$ cat src/rtl/cpu_bus_scheduler.sv
// rtl/cpu_bus_scheduler.sv - CPU memory port arbiter (IE > IF) with OAM DMA sequencer
//
// Optional feature macro: BUS_STARVE_GUARD_EN (IF starvation guard).
//
// Ports:
//   clk, rst                   clock, synchronous active-high reset
//   if_req/if_addr             IF read request; if_gnt, if_rvalid back
//   ie_req/ie_we/ie_addr/ie_wdata  IE load/store request; ie_gnt, ie_rvalid back
//   rdata                      mem_rdata passed through to both requesters
//   mem_en/mem_we/mem_addr/mem_wdata/mem_rdata  system memory port
//   dma_busy                   OAM DMA in progress, CPU requesters stalled
module cpu_bus_scheduler #(
    parameter logic [15:0] OAM_DMA_ADDR  = 16'h4014,
    parameter logic [15:0] OAM_DATA_ADDR = 16'h2004
`ifdef BUS_STARVE_GUARD_EN
    ,
    parameter int STARVE_LIMIT = 4
`endif
) (
    input  logic        clk,
    input  logic        rst,
    input  logic        if_req,
    input  logic [15:0] if_addr,
    output logic        if_gnt,
    output logic        if_rvalid,
    input  logic        ie_req,
    input  logic        ie_we,
    input  logic [15:0] ie_addr,
    input  logic [7:0]  ie_wdata,
    output logic        ie_gnt,
    output logic        ie_rvalid,
    output logic [7:0]  rdata,
    output logic        mem_en,
    output logic        mem_we,
    output logic [15:0] mem_addr,
    output logic [7:0]  mem_wdata,
    input  logic [7:0]  mem_rdata,
    output logic        dma_busy
);

    typedef enum logic [2:0] {
        S_IDLE,
        S_HALT,
        S_ALIGN,
        S_RD,
        S_WR
    } state_t;

    state_t     state, state_nxt;
    logic [7:0] cnt, cnt_nxt;
    logic [7:0] page, page_nxt;
    logic       parity;
    logic       trig_par, trig_par_nxt;
    logic       if_force;

`ifdef BUS_STARVE_GUARD_EN
    localparam int SW = $clog2(STARVE_LIMIT + 1);
    logic [SW-1:0] starve_cnt;

    // Only IDLE cycles count; the counter holds its value across a DMA.
    always_ff @(posedge clk) begin
        if (rst) begin
            starve_cnt <= '0;
        end else if (state == S_IDLE) begin
            if (!if_req || if_gnt) begin
                starve_cnt <= '0;
            end else if (starve_cnt != SW'(STARVE_LIMIT)) begin
                starve_cnt <= starve_cnt + SW'(1);
            end
        end
    end

    assign if_force = (starve_cnt == SW'(STARVE_LIMIT));
`else
    assign if_force = 1'b0;
`endif

    always_comb begin
        state_nxt    = state;
        cnt_nxt      = cnt;
        page_nxt     = page;
        trig_par_nxt = trig_par;
        if_gnt       = 1'b0;
        ie_gnt       = 1'b0;
        mem_en       = 1'b0;
        mem_we       = 1'b0;
        mem_addr     = 16'h0000;
        mem_wdata    = 8'h00;
        // Everything combinational is held quiet while rst is asserted so
        // an aborted DMA cannot issue another write in the reset cycle.
        if (!rst) begin
            case (state)
                S_IDLE: begin
                    if (ie_req && !(if_force && if_req)) begin
                        ie_gnt = 1'b1;
                        if (ie_we && (ie_addr == OAM_DMA_ADDR)) begin
                            // Trigger store is swallowed; it never reaches memory.
                            page_nxt     = ie_wdata;
                            trig_par_nxt = parity;
                            state_nxt    = S_HALT;
                        end else begin
                            mem_en    = 1'b1;
                            mem_we    = ie_we;
                            mem_addr  = ie_addr;
                            mem_wdata = ie_wdata;
                        end
                    end else if (if_req) begin
                        if_gnt   = 1'b1;
                        mem_en   = 1'b1;
                        mem_addr = if_addr;
                    end
                end
                S_HALT: begin
                    // Odd trigger parity costs one extra alignment cycle.
                    state_nxt = trig_par ? S_ALIGN : S_RD;
                end
                S_ALIGN: begin
                    state_nxt = S_RD;
                end
                S_RD: begin
                    mem_en    = 1'b1;
                    mem_addr  = {page, cnt};
                    state_nxt = S_WR;
                end
                S_WR: begin
                    // Byte read in RD arrives on mem_rdata this cycle.
                    mem_en    = 1'b1;
                    mem_we    = 1'b1;
                    mem_addr  = OAM_DATA_ADDR;
                    mem_wdata = mem_rdata;
                    cnt_nxt   = cnt + 8'd1;
                    state_nxt = (cnt == 8'hFF) ? S_IDLE : S_RD;
                end
                default: begin
                    state_nxt = S_IDLE;
                end
            endcase
        end
    end

    always_ff @(posedge clk) begin
        if (rst) begin
            state     <= S_IDLE;
            cnt       <= 8'h00;
            page      <= 8'h00;
            parity    <= 1'b0;
            trig_par  <= 1'b0;
            if_rvalid <= 1'b0;
            ie_rvalid <= 1'b0;
        end else begin
            state     <= state_nxt;
            cnt       <= cnt_nxt;
            page      <= page_nxt;
            parity    <= ~parity;
            trig_par  <= trig_par_nxt;
            if_rvalid <= if_gnt;
            ie_rvalid <= ie_gnt & ~ie_we;
        end
    end

    assign dma_busy = !rst && (state != S_IDLE);
    assign rdata    = mem_rdata;

endmodule

$ cat config.mk
export PLATFORM = asap7
export DESIGN_NAME = cpu_bus_scheduler
export DESIGN_NICKNAME = d
export VERILOG_FILES = /design/src/rtl/cpu_bus_scheduler.sv
export SDC_FILE = /design/constraint.sdc
export NUM_CORES = 1
export LEC_CHECK = 0
export BUFFER_PORTS_ARGS = -buffer_cell BUFx4_ASAP7_75t_R
export CORE_UTILIZATION = 52
export CORNER = BC
export DETAILED_ROUTE_END_ITERATION = 7
export HOLD_SLACK_MARGIN = 10.0
export PLACE_DENSITY = 0.87
export SLEW_MARGIN = 0
export SYNTH_ARGS = -nofsm -noshare
export SYNTH_HDL_FRONTEND = slang
export SYNTH_SLANG_ARGS = --single-unit
$ cat constraint.sdc
# times in ps, capacitances in fF
create_clock -name clk -period 530 [get_ports clk]
set_clock_uncertainty 5 [all_clocks]
set_input_delay 106 -clock clk [delete_from_list [all_inputs] [get_ports clk]]
set_output_delay 106 -clock clk [all_outputs]
set_load 3 [all_outputs]
$ cat asap7_excerpts/config.mk
# From asap7/config.mk (excerpt)
# The design's config.mk overrides what is set with ?=.
export DONT_USE_CELLS          = *x1p*_ASAP7* *xp*_ASAP7*
export DONT_USE_CELLS          += SDF* ICG*
export PLACE_DENSITY ?= 0.60
export MIN_ROUTING_LAYER       ?= M2
export MIN_CLK_ROUTING_LAYER   ?= M4
export MAX_ROUTING_LAYER       ?= M7
$ cat asap7_excerpts/tech.lef
# From asap7/lef/asap7_tech_1x_201209.lef (excerpt)
LAYER M1
  TYPE ROUTING ;
  DIRECTION VERTICAL ;
  PITCH 0.036 ;
  WIDTH 0.018 ;
END M1
LAYER M2
  TYPE ROUTING ;
  DIRECTION HORIZONTAL ;
  WIDTH 0.018 ;
  PITCH 0.045 0.036 ;
END M2
LAYER M3
  TYPE ROUTING ;
  DIRECTION VERTICAL ;
  PITCH 0.036 ;
  WIDTH 0.018 ;
END M3
LAYER M4
  TYPE ROUTING ;
  DIRECTION HORIZONTAL ;
  PITCH 0.048 ;
  WIDTH 0.024 ;
END M4
LAYER M5
  TYPE ROUTING ;
  DIRECTION VERTICAL ;
  PITCH 0.048 ;
  WIDTH 0.024 ;
END M5
LAYER M6
  TYPE ROUTING ;
  DIRECTION HORIZONTAL ;
  PITCH 0.064 ;
  WIDTH 0.032 ;
END M6
LAYER M7
  TYPE ROUTING ;
  DIRECTION VERTICAL ;
  PITCH 0.064 ;
  WIDTH 0.032 ;
  TYPE ROUTING ;
  DIRECTION VERTICAL ;
END M7
# From asap7/lef/asap7sc7p5t_28_R_1x_220121a.lef (excerpt)
SITE asap7sc7p5t
  CLASS CORE ;
  SIZE 0.054 BY 0.270 ;
END asap7sc7p5t
$ cat asap7_excerpts/setRC.tcl
# From asap7/setRC.tcl (excerpt)
# Resistance in kohm and capacitance in fF, per um of wire. Final timing uses extracted values instead.
set_layer_rc -layer M2 -resistance 4.62311E-02 -capacitance 1.84542E-01
set_layer_rc -layer M3 -resistance 3.63251E-02 -capacitance 1.53955E-01
set_layer_rc -layer M4 -resistance 2.03083E-02 -capacitance 1.89434E-01
set_layer_rc -layer M5 -resistance 1.93005E-02 -capacitance 1.71593E-01
set_layer_rc -layer M6 -resistance 1.18619E-02 -capacitance 1.76146E-01
set_layer_rc -layer M7 -resistance 1.25311E-02 -capacitance 1.47030E-01
set_wire_rc -signal -resistance 3.23151E-02 -capacitance 1.73323E-01
set_wire_rc -clock -resistance 5.13971E-02 -capacitance 1.44549E-01
$ cat asap7_excerpts/cells.lib
/* Parts of the Liberty data used for synthesis and timing (excerpt, values as in the source). It
   holds, for a selection of cell families, the type with the most instances after synthesis of run
   1. It also covers part of the worst setup path after synthesis of run 1. Some of that path's arcs
   have their delay table, with only the index points near the path's slews and loads. Units and
   nominal conditions, the same in each file, are given once. Everything else is left out. */
/* asap7/lib/NLDM/asap7sc7p5t_AO_RVT_FF_nldm_211120.lib.gz */
library (asap7sc7p5t_AO_RVT_FF_nldm_211120) {
  delay_model : table_lookup;
  capacitive_load_unit (1,ff);
  leakage_power_unit : "1pW";
  time_unit : "1ps";
  voltage_unit : "1V";
  nom_temperature : 0;
  nom_voltage : 0.77;
  operating_conditions (PVT_0P77V_0C) {
    process : 1;
    temperature : 0;
    voltage : 0.77;
  }
  cell (AO222x2_ASAP7_75t_R) {
    area : 0.17496;
    leakage_power () {
      value : 140.366;
    }
    pin (Y) {
      direction : output;
      function : "(A1 * A2) + (B1 * B2) + (C1 * C2)";
    }
    pin (A1) {
      direction : input;
      capacitance : 0.612009;
    }
    pin (A2) {
      direction : input;
      capacitance : 0.577875;
    }
    pin (B1) {
      direction : input;
      capacitance : 0.608173;
    }
    pin (B2) {
      direction : input;
      capacitance : 0.561761;
    }
    pin (C1) {
      direction : input;
      capacitance : 0.652363;
    }
    pin (C2) {
      direction : input;
      capacitance : 0.609353;
    }
  }
}
/* asap7/lib/NLDM/asap7sc7p5t_INVBUF_RVT_FF_nldm_220122.lib.gz */
library (asap7sc7p5t_INVBUF_RVT_FF_nldm_211120) {
  lu_table_template (delay_template_7x7_x1) {
    variable_1 : input_net_transition;
    variable_2 : total_output_net_capacitance;
  }
  cell (BUFx2_ASAP7_75t_R) {
    area : 0.0729;
    leakage_power () {
      value : 86.9786;
    }
    pin (Y) {
      direction : output;
      function : "A";
      timing () {
        related_pin : "A";
        timing_sense : positive_unate;
        timing_type : combinational;
        cell_rise (delay_template_7x7_x1) {
          index_1 ("10, 20, 40, 80");
          index_2 ("5.76, 11.52, 23.04");
          values ( \
            "20.7855, 28.5441, 43.7948", \
            "23.4934, 31.2509, 46.5124", \
            "27.2907, 35.1222, 50.3904", \
            "32.3042, 40.0777, 55.4388" \
          );
        }
      }
    }
    pin (A) {
      direction : input;
      capacitance : 0.577042;
    }
  }
  cell (INVx1_ASAP7_75t_R) {
    area : 0.04374;
    leakage_power () {
      value : 32.6162;
    }
    pin (Y) {
      direction : output;
      function : "!A";
    }
    pin (A) {
      direction : input;
      capacitance : 0.683716;
    }
  }
}
/* asap7/lib/NLDM/asap7sc7p5t_OA_RVT_FF_nldm_211120.lib.gz */
library (asap7sc7p5t_OA_RVT_FF_nldm_211120) {
  lu_table_template (delay_template_7x7_x1) {
    variable_1 : input_net_transition;
    variable_2 : total_output_net_capacitance;
  }
  cell (OAI21x1_ASAP7_75t_R) {
    area : 0.11664;
    pin (Y) {
      direction : output;
      function : "(!A1 * !A2) + (!B)";
      timing () {
        related_pin : "A1";
        timing_sense : negative_unate;
        timing_type : combinational;
        cell_fall (delay_template_7x7_x1) {
          index_1 ("10, 20");
          index_2 ("2.88, 5.76");
          values ( \
            "11.2231, 17.0461", \
            "12.9308, 18.9553" \
          );
        }
      }
    }
    pin (A1) {
      direction : input;
      capacitance : 1.23921;
    }
    pin (A2) {
      direction : input;
      capacitance : 1.07892;
    }
    pin (B) {
      direction : input;
      capacitance : 1.37889;
    }
  }
}
/* asap7/lib/NLDM/asap7sc7p5t_SIMPLE_RVT_FF_nldm_211120.lib.gz */
library (asap7sc7p5t_SIMPLE_RVT_FF_nldm_250407) {
  lu_table_template (delay_template_7x7) {
    variable_1 : input_net_transition;
    variable_2 : total_output_net_capacitance;
  }
  cell (AND3x1_ASAP7_75t_R) {
    area : 0.08748;
    cell_leakage_power : 64.4823;
    leakage_power () {
      value : 64.4823;
    }
    pin (Y) {
      direction : output;
      function : "(A * B * C)";
    }
    pin (A) {
      direction : input;
      capacitance : 0.653322;
    }
    pin (B) {
      direction : input;
      capacitance : 0.612447;
    }
    pin (C) {
      direction : input;
      capacitance : 0.645417;
    }
  }
  cell (AND4x1_ASAP7_75t_R) {
    area : 0.10206;
    pin (Y) {
      direction : output;
      function : "(A * B * C * D)";
      timing () {
        related_pin : "D";
        timing_sense : positive_unate;
        timing_type : combinational;
        cell_rise (delay_template_7x7) {
          index_1 ("5, 10, 20");
          index_2 ("2.88, 5.76");
          values ( \
            "29.2699, 37.665", \
            "29.858, 38.2563", \
            "30.894, 39.2961" \
          );
        }
      }
    }
    pin (A) {
      direction : input;
      capacitance : 0.65759;
    }
    pin (B) {
      direction : input;
      capacitance : 0.613859;
    }
    pin (C) {
      direction : input;
      capacitance : 0.612111;
    }
    pin (D) {
      direction : input;
      capacitance : 0.630056;
    }
  }
  cell (AND5x1_ASAP7_75t_R) {
    area : 0.11664;
    pin (Y) {
      direction : output;
      function : "(A * B * C * D * E)";
      timing () {
        related_pin : "C";
        timing_sense : positive_unate;
        timing_type : combinational;
        cell_rise (delay_template_7x7) {
          index_1 ("20, 40");
          index_2 ("5.76, 11.52");
          values ( \
            "44.4403, 60.3535", \
            "47.2935, 63.2605" \
          );
        }
      }
    }
    pin (A) {
      direction : input;
      capacitance : 0.565781;
    }
    pin (B) {
      direction : input;
      capacitance : 0.521039;
    }
    pin (C) {
      direction : input;
      capacitance : 0.519626;
    }
    pin (D) {
      direction : input;
      capacitance : 0.519304;
    }
    pin (E) {
      direction : input;
      capacitance : 0.560405;
    }
  }
  cell (NOR2x1_ASAP7_75t_R) {
    area : 0.08748;
    pin (Y) {
      direction : output;
      function : "(!A * !B)";
      timing () {
        related_pin : "A";
        timing_sense : negative_unate;
        timing_type : combinational;
        cell_rise (delay_template_7x7) {
          index_1 ("5, 10, 20");
          index_2 ("0.72, 1.44, 2.88");
          values ( \
            "6.86443, 8.7756, 12.5136", \
            "8.09743, 10.0696, 13.8263", \
            "9.68593, 12.0373, 16.2116" \
          );
        }
      }
    }
    pin (A) {
      direction : input;
      capacitance : 1.08944;
    }
    pin (B) {
      direction : input;
      capacitance : 1.10419;
    }
  }
}
/* asap7/lib/NLDM/asap7sc7p5t_SEQ_RVT_FF_nldm_220123.lib */
library (asap7sc7p5t_SEQ_RVT_FF_nldm_220123) {
  cell (DFFHQNx1_ASAP7_75t_R) {
    area : 0.2916;
    leakage_power () {
      value : 150.698;
    }
    pin (QN) {
      direction : output;
      function : "IQN";
    }
    pin (CLK) {
      direction : input;
      capacitance : 0.52201;
    }
    pin (D) {
      direction : input;
      capacitance : 0.62135;
    }
    ff (IQN,IQNN) {
      clocked_on : "CLK";
      next_state : "!D";
    }
  }
}
# After elaboration in Yosys (flattened, before gate mapping)
# Cells that the tools add are included.
[word_totals] reg_bits=23 input_bits=53 output_inout_bits=39 wordCells=56
[classes] addsub=1 n_eq_ne=8 muxes=29 n_bitwise=3 n_reduce_logical=8
[op_table] op="2-to-1 mux 16 bit" count=4
[op_table] op="case mux 16 bit (3 select lines)" count=1
[op_table] op="2-to-1 mux 8 bit" count=3
[op_table] op="equality test 16 x 15 -> 1 bit (second input constant)" count=1
[op_table] op="case mux 8 bit (2 select lines)" count=1
[op_table] op="case mux 3 bit (5 select lines)" count=1
[op_table] op="2-to-1 mux 1 bit" count=14
[op_table] op="adder 8 x 1 -> 8 bit (second input constant)" count=1
[op_table] op="equality test 8 bit (second input constant)" count=1
[op_table] op="equality test 3 x 2 -> 1 bit (second input constant)" count=2
[op_table] op="2-to-1 mux 3 bit" count=2
[op_table] op="!= test 2 bit (second input constant)" count=2
[op_table] op="case mux 1 bit (2 select lines)" count=2
[op_table] op="equality test 3 x 1 -> 1 bit (second input constant)" count=1
[op_table] op="equality test 3 bit (second input constant)" count=1
[op_table] op="logical NOT 3 bit" count=1
[op_table] op="AND reduction 3 bit" count=1
[op_table] op="nonzero test 3 bit" count=1
[op_table] op="logical AND 1 bit" count=2
[op_table] op="2-to-1 mux 2 bit" count=1
[op_table] op="NOT 1 bit" count=2
[op_table] op="AND reduction 2 bit" count=1
[op_table] op="OR reduction 2 bit" count=1
[op_table] op="bitwise AND 1 bit" count=1
[op_table] op="logical NOT 1 bit" count=1

# Logic depth before layout (Yosys ltp)
# Gate-level depths: netlist of run 1.
[depth] depth_word=6 ltp_mapped=6 ltp_nobuf=4

# Worst setup path before layout of run 1
# OpenSTA, ideal clock, no wires.
[synth_timing] kind="input-to-output" from="input port ie_addr[5]" to="output port mem_en" t_arrival_ps=217.7 required_ps=419.0 slack_ps=201.3 path_stages=5 path_buffers=1 path_cell_list="NOR2x1 -> AND4x1 -> BUFx2 -> AND5x1 -> OAI21x1"
[synth_via] elab_chain_len=6
[synth_rtl] element="start: declaration" line="28" text="input logic [15:0] ie_addr,"
[synth_rtl] element="equality test 16 x 15 -> 1 bit" line="96" text="if (ie_we && (ie_addr == OAM_DMA_ADDR)) begin"
[synth_rtl] element="logical AND 1 bit" line="96"
[synth_rtl] element="2-to-1 mux 1 bit" line="96"
[synth_rtl] element="2-to-1 mux 1 bit" line="94" text="if (ie_req && !(if_force && if_req)) begin"
[synth_rtl] element="case mux 1 bit (2 select lines)" line="92" text="case (state)"
[synth_rtl] element="2-to-1 mux 1 bit" line="91" text="if (!rst) begin"
[synth_rtl] element="end: declaration" line="33" text="output logic mem_en,"
# Every way passes these cells.

# Final worst setup path of run 1
[layout_timing] from="input port rst" to="output port mem_addr[5]"
[layout_via] elab_chain_len=1
[layout_rtl] element="start: declaration" line="21" text="input logic rst,"
[layout_rtl] element="2-to-1 mux 16 bit" line="91"
[layout_rtl] element="end: declaration" line="35" text="output logic [15:0] mem_addr,"
# Every way passes these cells.

# Cells and area after synthesis of run 1, for the excerpt's cell types
[synth_cell_usage] cell="INVx1" count=34 area_um2=1.487
[synth_cell_usage] cell="DFFHQNx1" count=23 area_um2=6.707
[synth_cell_usage] cell="BUFx2" count=20 area_um2=1.458
[synth_cell_usage] cell="AND3x1" count=17 area_um2=1.487
[synth_cell_usage] cell="AND4x1" count=15 area_um2=1.531
[synth_cell_usage] cell="AO222x2" count=11 area_um2=1.925
[synth_cell_usage] cell="NOR2x1" count=7 area_um2=0.612
[synth_cell_usage] cell="OAI21x1" count=3 area_um2=0.350
[synth_cell_usage] cell="AND5x1" count=2 area_um2=0.233
[synth_cell_usage] cell="types not in the excerpt (24)" count=72 area_um2=8.821
[synth_cell_usage] cell="all cells" count=204 area_um2=24.611

# Worst setup path after synthesis of run 1, arc by arc
# OpenSTA, ideal clock, no wires.
[synth_launch] kind="input-to-output" input_arrival_ps=106.0
[synth_arcs] cell="NOR2x1" arc="A->Y" edges="fall->rise" input_slew_ps=0.0 output_load_fF=0.63 arc_delay_ps=5.4
[synth_arcs] cell="AND4x1" arc="D->Y" edges="rise->rise" input_slew_ps=6.5 output_load_fF=4.84 arc_delay_ps=35.2
[synth_arcs] cell="BUFx2" arc="A->Y" edges="rise->rise" input_slew_ps=34.1 output_load_fF=6.04 arc_delay_ps=26.6
[synth_arcs] cell="AND5x1" arc="C->Y" edges="rise->rise" input_slew_ps=21.4 output_load_fF=1.24 arc_delay_ps=32.1
[synth_arcs] cell="OAI21x1" arc="A1->Y" edges="rise->fall" input_slew_ps=15.4 output_load_fF=3.00 arc_delay_ps=12.4
[synth_path_end] t_arrival_ps=217.7 required_ps=419.0 slack_ps=201.3

==> flow_metrics.env, run 1 <==
export IMPL_mostFrequentLayoutCells="BUFx4, INVx1, DFFHQNx1, AND3x1, AND4x1"
export IMPL_post_cts_resized=0
export IMPL_rsz0062_at_grt="no"
export IMPL_synth_area_um2=24.6
export IMPL_max_freq_ghz=2.42
export IMPL_place_hpwl_um=542
export IMPL_critPathLaunchType="primary input"
export IMPL_drcViolationCount=0
export IMPL_globalplace_congestion=0.540
export IMPL_fin_nets=331
export IMPL_cts_sinks=23
export IMPL_p_seq_share_pct=46.1
export IMPL_cts_setup_buffers=0
export IMPL_clock_path_buffers=2
export IMPL_p_sw_mw=0.0391
export IMPL_final_core_util_pct=73.8
export IMPL_crit_type="primary input to primary output"
export IMPL_post_route_period_util_pct=78.0
export IMPL_vias_per_cell=7.32
export IMPL_port_buffers=91
export IMPL_clk_pin_slew_ps=28
export IMPL_yosysSeqAreaShare_pct=27.3
export IMPL_final_common_cell="BUFx4"
export IMPL_grt_max_degree=27
export IMPL_ys_seq_elements=23
export IMPL_gr_total_overflow=0
export IMPL_power_share_clock_pct=21.2
export IMPL_nFillCells=251
export IMPL_wl_um=688
export IMPL_cp_data_required_time_ps=419
export IMPL_cts_hold_buf=0
export IMPL_synth_top_area_share_pct=27.3
export IMPL_tritoncts="built"
export IMPL_die_area_um2=78.8
export IMPL_die_h_um=8.88
export IMPL_slew_limit_headroom_pct=73.6
export IMPL_cp_arrival_ps=303
export IMPL_finalPower_mw=0.142
export IMPL_vias=2393
export IMPL_finalSetupViolCount=0
export IMPL_whs_ps=36.9
export IMPL_slew_violations=0
export IMPL_synth_cells=204
export IMPL_antenna_cells=0
export IMPL_tns_ps=0
export IMPL_pwr_density_cell_nw_per_um2=4190
export IMPL_cts_made_buffers=3
export IMPL_core_um2=45.9
export IMPL_fin_crit_ps=414
export IMPL_dr_pass1_iters=3
export IMPL_p_leak_nw=20.5
export IMPL_syn_to_final_growth_pct=37.7
export IMPL_grt_usage_pct=10.6
export IMPL_syn_area_per_cell_um2=0.121
export IMPL_min_path_type="flip-flop to flip-flop"
export IMPL_fin_ws_ps=116
export IMPL_ir_worst_vdd_uv=1180
export IMPL_root_buffer="BUFx2"
export IMPL_die_w_um=8.88
export IMPL_intPower_mw=0.103
export IMPL_grt_pass1_vias=2213
export IMPL_r2r_start="state[2]"
export IMPL_ys_types=33
export IMPL_htree_levels=1
export IMPL_grt_pass1_wl_um=1050
export IMPL_multiInputGateArea_um2=14.6
export IMPL_end_kind="primary output"
export IMPL_syn_num_nets=257
export IMPL_routedWlPerCell_um=2.10
export IMPL_antenna_left=0
export IMPL_rows=25
export IMPL_comb_power_share_pct=32.7
export IMPL_crit_fanout=26
export IMPL_switching_share_pct=27.5
export IMPL_worstSetupStartpoint="rst"
export IMPL_first_iter_violations=52
export IMPL_io_pins=92
export IMPL_drive_above_1_share_pct=46.9
export IMPL_yosysWarnings=1
export IMPL_tightest_slew_ps=84.4
export IMPL_place_ws_ps=125
export IMPL_start_util_pct=53.6
export IMPL_outcome="completed"
export IMPL_hold_viol_final=0
export IMPL_synthTopCellsByArea="DFFHQNx1, AO222x2, AND4x1"
export IMPL_r2r_setup_slack_ps=301
export IMPL_ff_latch_area_um2=6.71
export IMPL_cap_violations=0
export IMPL_hp_start="parity"
export IMPL_synth_top_cell_by_area="DFFHQNx1"
export IMPL_clk_latency_ps=36
-- metal layers --
layer	wire, um	GRT usage, %
M2	241	22.9
M3	314	20.5
M4	88	4.28
M5	44	3.77
M6	0	0
M7	0	0
-- metrics by stage --
stage               instance area [um2]  instances
global route                       33.9        327
floorplan                          24.6        204
global placement                   33.6        323
detailed placement                 33.6        323
finish                             33.9        327
CTS                                33.9        327
-- registers in the layout, indices dropped and copies added (netlist names) --
signal	cells
ie_rvalid	1
state	3
cnt	8
if_rvalid	1
trig_par	1
page	8
parity	1
-- layout make-up --
| cell class | count | area share (%) |
|---|---|---|
| timing repair buffer | 92 | 27.7 |
| multi-input combinational | 124 | 43.0 |
| sequential | 23 | 19.8 |
| inverter | 34 | 4.39 |
| tap | 50 | 4.30 |
| clock buffer | 4 | 0.860 |
-- power by group through the flow --
stage          combinational, mW  sequential (mW)  clock (mW)
6_report                  0.0464           0.0655      0.0301
5_1_grt                   0.0478           0.0655      0.0316
4_1_cts                   0.0464           0.0655      0.0301
3_5_place_dp              0.0464           0.0681           0
3_3_place_gp              0.0462           0.0681           0
2_1_floorplan             0.0208           0.0681           0
-- synthesized netlist by cell type, drive strengths merged --
| cell | instances |
|---|---|
| NOR2 | 7 |
| OA211 | 2 |
| BUF | 23 |
| OR4 | 4 |
| AO21 | 4 |
| AO33 | 1 |
| AND3 | 17 |
| XNOR2 | 2 |
| OA21 | 3 |
| AO22 | 3 |
| NAND3 | 2 |
| AND5 | 3 |
| OR5 | 2 |
| AND4 | 16 |
| DFFHQN | 23 |
| INV | 34 |
| XOR2 | 1 |
| NAND2 | 6 |
| AND2 | 8 |
| NOR3 | 1 |
| AOI211 | 7 |
| AO221 | 2 |
| OAI21 | 3 |
| AO32 | 11 |
| OR2 | 2 |
| OR3 | 5 |
| AO31 | 1 |
| AO222 | 11 |
-- final timing paths --
check | end | depth (start not counted)
worst min register to register | parity | 1
worst min-delay path | parity | 1
worst max-delay path | mem_addr[5] | 6
worst max register to register | page[4] | 4
-- critical path, cell delays in order --
cell	delay, ps
BUFx4	24
INVx1	28
BUFx3	35
AND2x2	39
AO222x2	36
BUFx4	21
-- logic make-up (layout without fill, tap and decap cells) --
logic type                count (synthesis)  count (layout)  share of synthesized area (%)
xor gates and xnor gates                  3               3                           1.95
DFF                                      23              23                           27.3
and+or+nand+nor                          73              73                           29.9
buffers and inverters                    57             130                           13.5
AOI/OAI and AO/OA                        48              48                           27.4
Note: power is estimated with default switching activity, not from simulation.
==> inputs of run 2 (changes only) <==
CORE_UTILIZATION = 48   (was 52)
PLACE_DENSITY = 0.82   (was 0.87)
clock period = 385 ps   (was 530 ps; I/O delays follow)
==> flow_metrics.env, run 2 (synthesis gave the netlist of run 1 again) <==
export IMPL_root_buffer="BUFx2"
export IMPL_dr_pass1_iters=3
export IMPL_end_kind="primary output"
export IMPL_vias_per_cell=7.29
export IMPL_antenna_left=0
export IMPL_rsz0062_at_grt="no"
export IMPL_slew_limit_headroom_pct=73.3
export IMPL_syn_to_final_growth_pct=39.3
export IMPL_post_route_period_util_pct=87.7
export IMPL_fin_crit_ps=338
export IMPL_rows=26
export IMPL_whs_ps=36.6
export IMPL_max_freq_ghz=2.96
export IMPL_cts_hold_buf=0
export IMPL_htree_levels=1
export IMPL_antenna_cells=0
export IMPL_r2r_setup_slack_ps=156
export IMPL_first_iter_violations=60
export IMPL_grt_usage_pct=10.1
export IMPL_die_w_um=9.16
export IMPL_m4_length_um=84
export IMPL_grt_pass1_wl_um=1100
export IMPL_tightest_slew_ps=85.3
export IMPL_drive_above_1_share_pct=47.3
export IMPL_cts_sinks=23
export IMPL_critPathLaunchType="flip-flop"
export IMPL_die_h_um=9.16
export IMPL_tns_ps=0
export IMPL_outcome="completed"
export IMPL_min_path_type="flip-flop to flip-flop"
export IMPL_crit_type="flip-flop to primary output"
export IMPL_globalplace_congestion=0.542
export IMPL_routed_wl_m3_um=326
export IMPL_ir_worst_vdd_uv=2540
export IMPL_mostFrequentLayoutCells="BUFx4, INVx1, DFFHQNx1, AND3x1, AND4x1"
export IMPL_final_area_um2=34.3
export IMPL_post_cts_resized=0
export IMPL_vias=2414
export IMPL_start_util_pct=49.2
export IMPL_clock_path_buffers=2
export IMPL_cap_violations=0
export IMPL_clk_latency_ps=36
export IMPL_wirelength_m2_um=246
export IMPL_dpl_cell_area_um2=33.8
export IMPL_gr_total_overflow=0
export IMPL_reg_top3="cnt: 8 flops, page: 8 flops, state: 3 flops"
export IMPL_cp_data_required_time_ps=303
export IMPL_place_hpwl_um=542
export IMPL_grt_max_degree=33
export IMPL_drcViolationCount=0
export IMPL_tritoncts="built"
export IMPL_cts_setup_buffers=0
export IMPL_p_leak_nw=20.9
export IMPL_hold_viol_final=0
export IMPL_port_buffers=91
export IMPL_cts_made_buffers=3
export IMPL_final_common_cell="BUFx4"
export IMPL_crit_fanout=16
export IMPL_finalSetupViolCount=0
export IMPL_io_pins=92
export IMPL_slew_violations=0
export IMPL_pwr_density_cell_nw_per_um2=6180
export IMPL_cp_arrival_ps=256
export IMPL_fin_nets=333
export IMPL_grt_pass1_vias=2232
export IMPL_routedWlPerCell_um=2.10
export IMPL_clk_pin_slew_ps=31
export IMPL_core_um2=50.0
export IMPL_die_area_um2=83.9
export IMPL_wl_um=695
[run 2: power breakdown]
part | internal, mW | switching (mW)
clock | 0.0283 | 0.0293
combinational | 0.0380 | 0.0261
sequential | 0.0899 | 0.000243
total | 0.156 | 0.0556
[run 2: path summary, 6_finish.rpt]
path                                     end  cells past startpoint  startpoint
worst max register to register       page[4]                      4    state[2]
worst min-delay path                 page[3]                      1     page[3]
worst min register to register       page[3]                      1     page[3]
worst max-delay path            mem_wdata[4]                      4    state[2]
[run 2: stage by stage]
step	setup WS, ps	utilization, %	cells	power [mW]
final	47.3	68.5	331	0.212
after global routing	42.6	68.5	331	0.216
after CTS	50.1	68.5	331	0.212
after detailed placement	68.6	67.6	327	0.158
after global placement	70.8	67.6	327	0.158
after floorplan	114	-	204	0.122
[run 2: routing by layer]
layer | track usage [%] | vias up | part of all wire, %
M7 | 0 | - | 0
M6 | 0 | 0 | 0
M5 | 4.05 | 0 | 5.3
M4 | 3.78 | 49 | 12
M3 | 19.5 | 202 | 47
M2 | 22.0 | 1257 | 35
M1 | - | 906 | -
[run 2: critical path, stage by stage (launching register included)]
cell and delay [ps]:
DFFHQNx1 70, AND4x1 56, AND2x2 42, AO33x2 27, BUFx4 20
[run 2: final cells by class]
cell class                 count  area [um2]
fill                         291        15.7
multi-input combinational    124        14.6
timing repair buffer          94        9.55
sequential                    23        6.71
tap                           52        1.52
inverter                      34        1.49
clock buffer                   4       0.452
==> inputs of run 3 (changes only) <==
CAP_MARGIN = 20   (was not set)
GPL_TIMING_DRIVEN = 0   (was not set)
==> flow_metrics.env, run 3 (synthesis gave the netlist of run 1 again) <==
export IMPL_outcome="completed"
export IMPL_clk_pin_slew_ps=31
export IMPL_end_kind="primary output"
export IMPL_drive_above_1_share_pct=50.8
export IMPL_intPower_mw=0.158
export IMPL_root_buffer="BUFx2"
export IMPL_max_freq_ghz=3.15
export IMPL_post_route_period_util_pct=82.5
export IMPL_crit_fanout=10
export IMPL_gr_total_overflow=0
export IMPL_cts_hold_buf=0
export IMPL_core_um2=50.0
export IMPL_fin_crit_ps=318
export IMPL_dpl_cell_area_um2=35.4
export IMPL_mostFrequentLayoutCells="BUFx4, INVx1, BUFx2, DFFHQNx1, AND3x1"
export IMPL_pwr_density_cell_nw_per_um2=5990
export IMPL_r2r_cells=5
export IMPL_ir_worst_vdd_uv=2580
export IMPL_die_area_um2=83.9
export IMPL_comb_power_share_pct=31.3
export IMPL_slew_limit_headroom_pct=85.6
export IMPL_place_hpwl_um=588
export IMPL_cap_violations=0
export IMPL_first_iter_violations=65
export IMPL_die_h_um=9.16
export IMPL_grt_usage_pct=10.6
export IMPL_cts_made_buffers=3
export IMPL_tightest_slew_ps=46.1
export IMPL_vias=2484
export IMPL_cp_arrival_ps=236
export IMPL_reg_top3="cnt: 8 flops, page: 8 flops, state: 3 flops"
export IMPL_vias_per_cell=7.08
export IMPL_die_w_um=9.16
export IMPL_port_buffers=91
export IMPL_crit_end="mem_addr[5]"
export IMPL_fin_ws_ps=67.5
export IMPL_grt_pass1_wl_um=1130
export IMPL_p_sw_mw=0.0565
export IMPL_grt_max_degree=14
export IMPL_power_share_clock_pct=26.8
export IMPL_syn_to_final_growth_pct=45.7
export IMPL_globalplace_congestion=0.549
export IMPL_dr_pass1_iters=4
export IMPL_post_cts_resized=0
export IMPL_hold_viol_final=0
export IMPL_rows=26
export IMPL_htree_levels=1
export IMPL_nFillCells=292
export IMPL_slew_violations=0
export IMPL_tns_ps=0
export IMPL_clock_path_buffers=2
export IMPL_cts_sinks=23
export IMPL_r2r_setup_slack_ps=198
export IMPL_crit_type="flip-flop to primary output"
export IMPL_antenna_left=0
export IMPL_place_ws_ps=73.5
export IMPL_whs_ps=36.8
export IMPL_worstSetupStartpoint="state[1]"
export IMPL_clk_latency_ps=36
export IMPL_cts_setup_buffers=0
export IMPL_r2r_start="state[1]"
export IMPL_start_util_pct=49.2
export IMPL_p_seq_share_pct=42.0
export IMPL_drcViolationCount=0
export IMPL_routedWlPerCell_um=2.08
export IMPL_tritoncts="built"
export IMPL_io_pins=92
export IMPL_antenna_cells=0
export IMPL_min_path_type="flip-flop to flip-flop"
export IMPL_p_leak_nw=22.4
export IMPL_final_area_um2=35.9
export IMPL_cp_data_required_time_ps=303
export IMPL_grt_pass1_vias=2315
export IMPL_fin_nets=353
export IMPL_final_common_cell="BUFx4"
export IMPL_wl_um=730
export IMPL_rsz0062_at_grt="no"
export IMPL_reg2reg_to="page[4]"
export IMPL_critPathLaunchType="flip-flop"
export IMPL_switching_share_pct=26.3
export IMPL_finalSetupViolCount=0
[run 3: cell count changes in the layout (fill, tap and decap cells not counted), sizes merged]
cell	change
BUF	+20
[run 3: through the flow]
step	instances	power, mW	util (%)
4_1_cts	351	0.215	71.7
2_1_floorplan	204	0.122	-
5_1_grt	351	0.220	71.7
6_report	351	0.215	71.7
3_5_place_dp	347	0.161	70.8
3_3_place_gp	347	0.161	70.8
[run 3: power by group through the flow]
| stage | logic [mW] | registers [mW] | clock network [mW] |
|---|---|---|---|
| floorplan | 0.0287 | 0.0937 | 0 |
| global placement | 0.0670 | 0.0938 | 0 |
| detailed placement | 0.0673 | 0.0938 | 0 |
| CTS | 0.0674 | 0.0902 | 0.0578 |
| global route | 0.0692 | 0.0903 | 0.0603 |
| finish | 0.0672 | 0.0902 | 0.0576 |
[run 3: cell type report]
class,instances,area [um2],share of cell area (%)
clock buffer,4,0.452,1.26
buffer,23,1.84,5.12
tap,52,1.52,4.23
multi-input combinational,124,14.6,40.7
timing repair buffer,91,9.29,25.9
inverter,34,1.49,4.15
sequential,23,6.71,18.7
[run 3: how the worst min path moves through the flow]
stage,from,endpoint,cells past startpoint
2_1_floorplan,trig_par,trig_par,1
3_3_place_gp,parity,parity,1
3_5_place_dp,page[7],page[7],1
4_1_cts,parity,parity,1
5_1_grt,parity,parity,1
6_report,parity,parity,1
[run 3: layer usage]
layer  GRT usage, %  wire length [um]  vias to the layer above
M5             4.00                40                        0
M1                -                 -                      946
M3             21.0               342                      207
M6                0                 0                        0
M7                0                 0                        -
M4             4.12                98                       53
M2             22.3               250                     1278
[run 3: worst max-delay path: stages, from the launching register on]
cell and delay, ps:
DFFHQNx1 43, BUFx6f 16, AND3x1 31, AND4x2 38, BUFx3 24, AO222x2 23
BUFx4 19
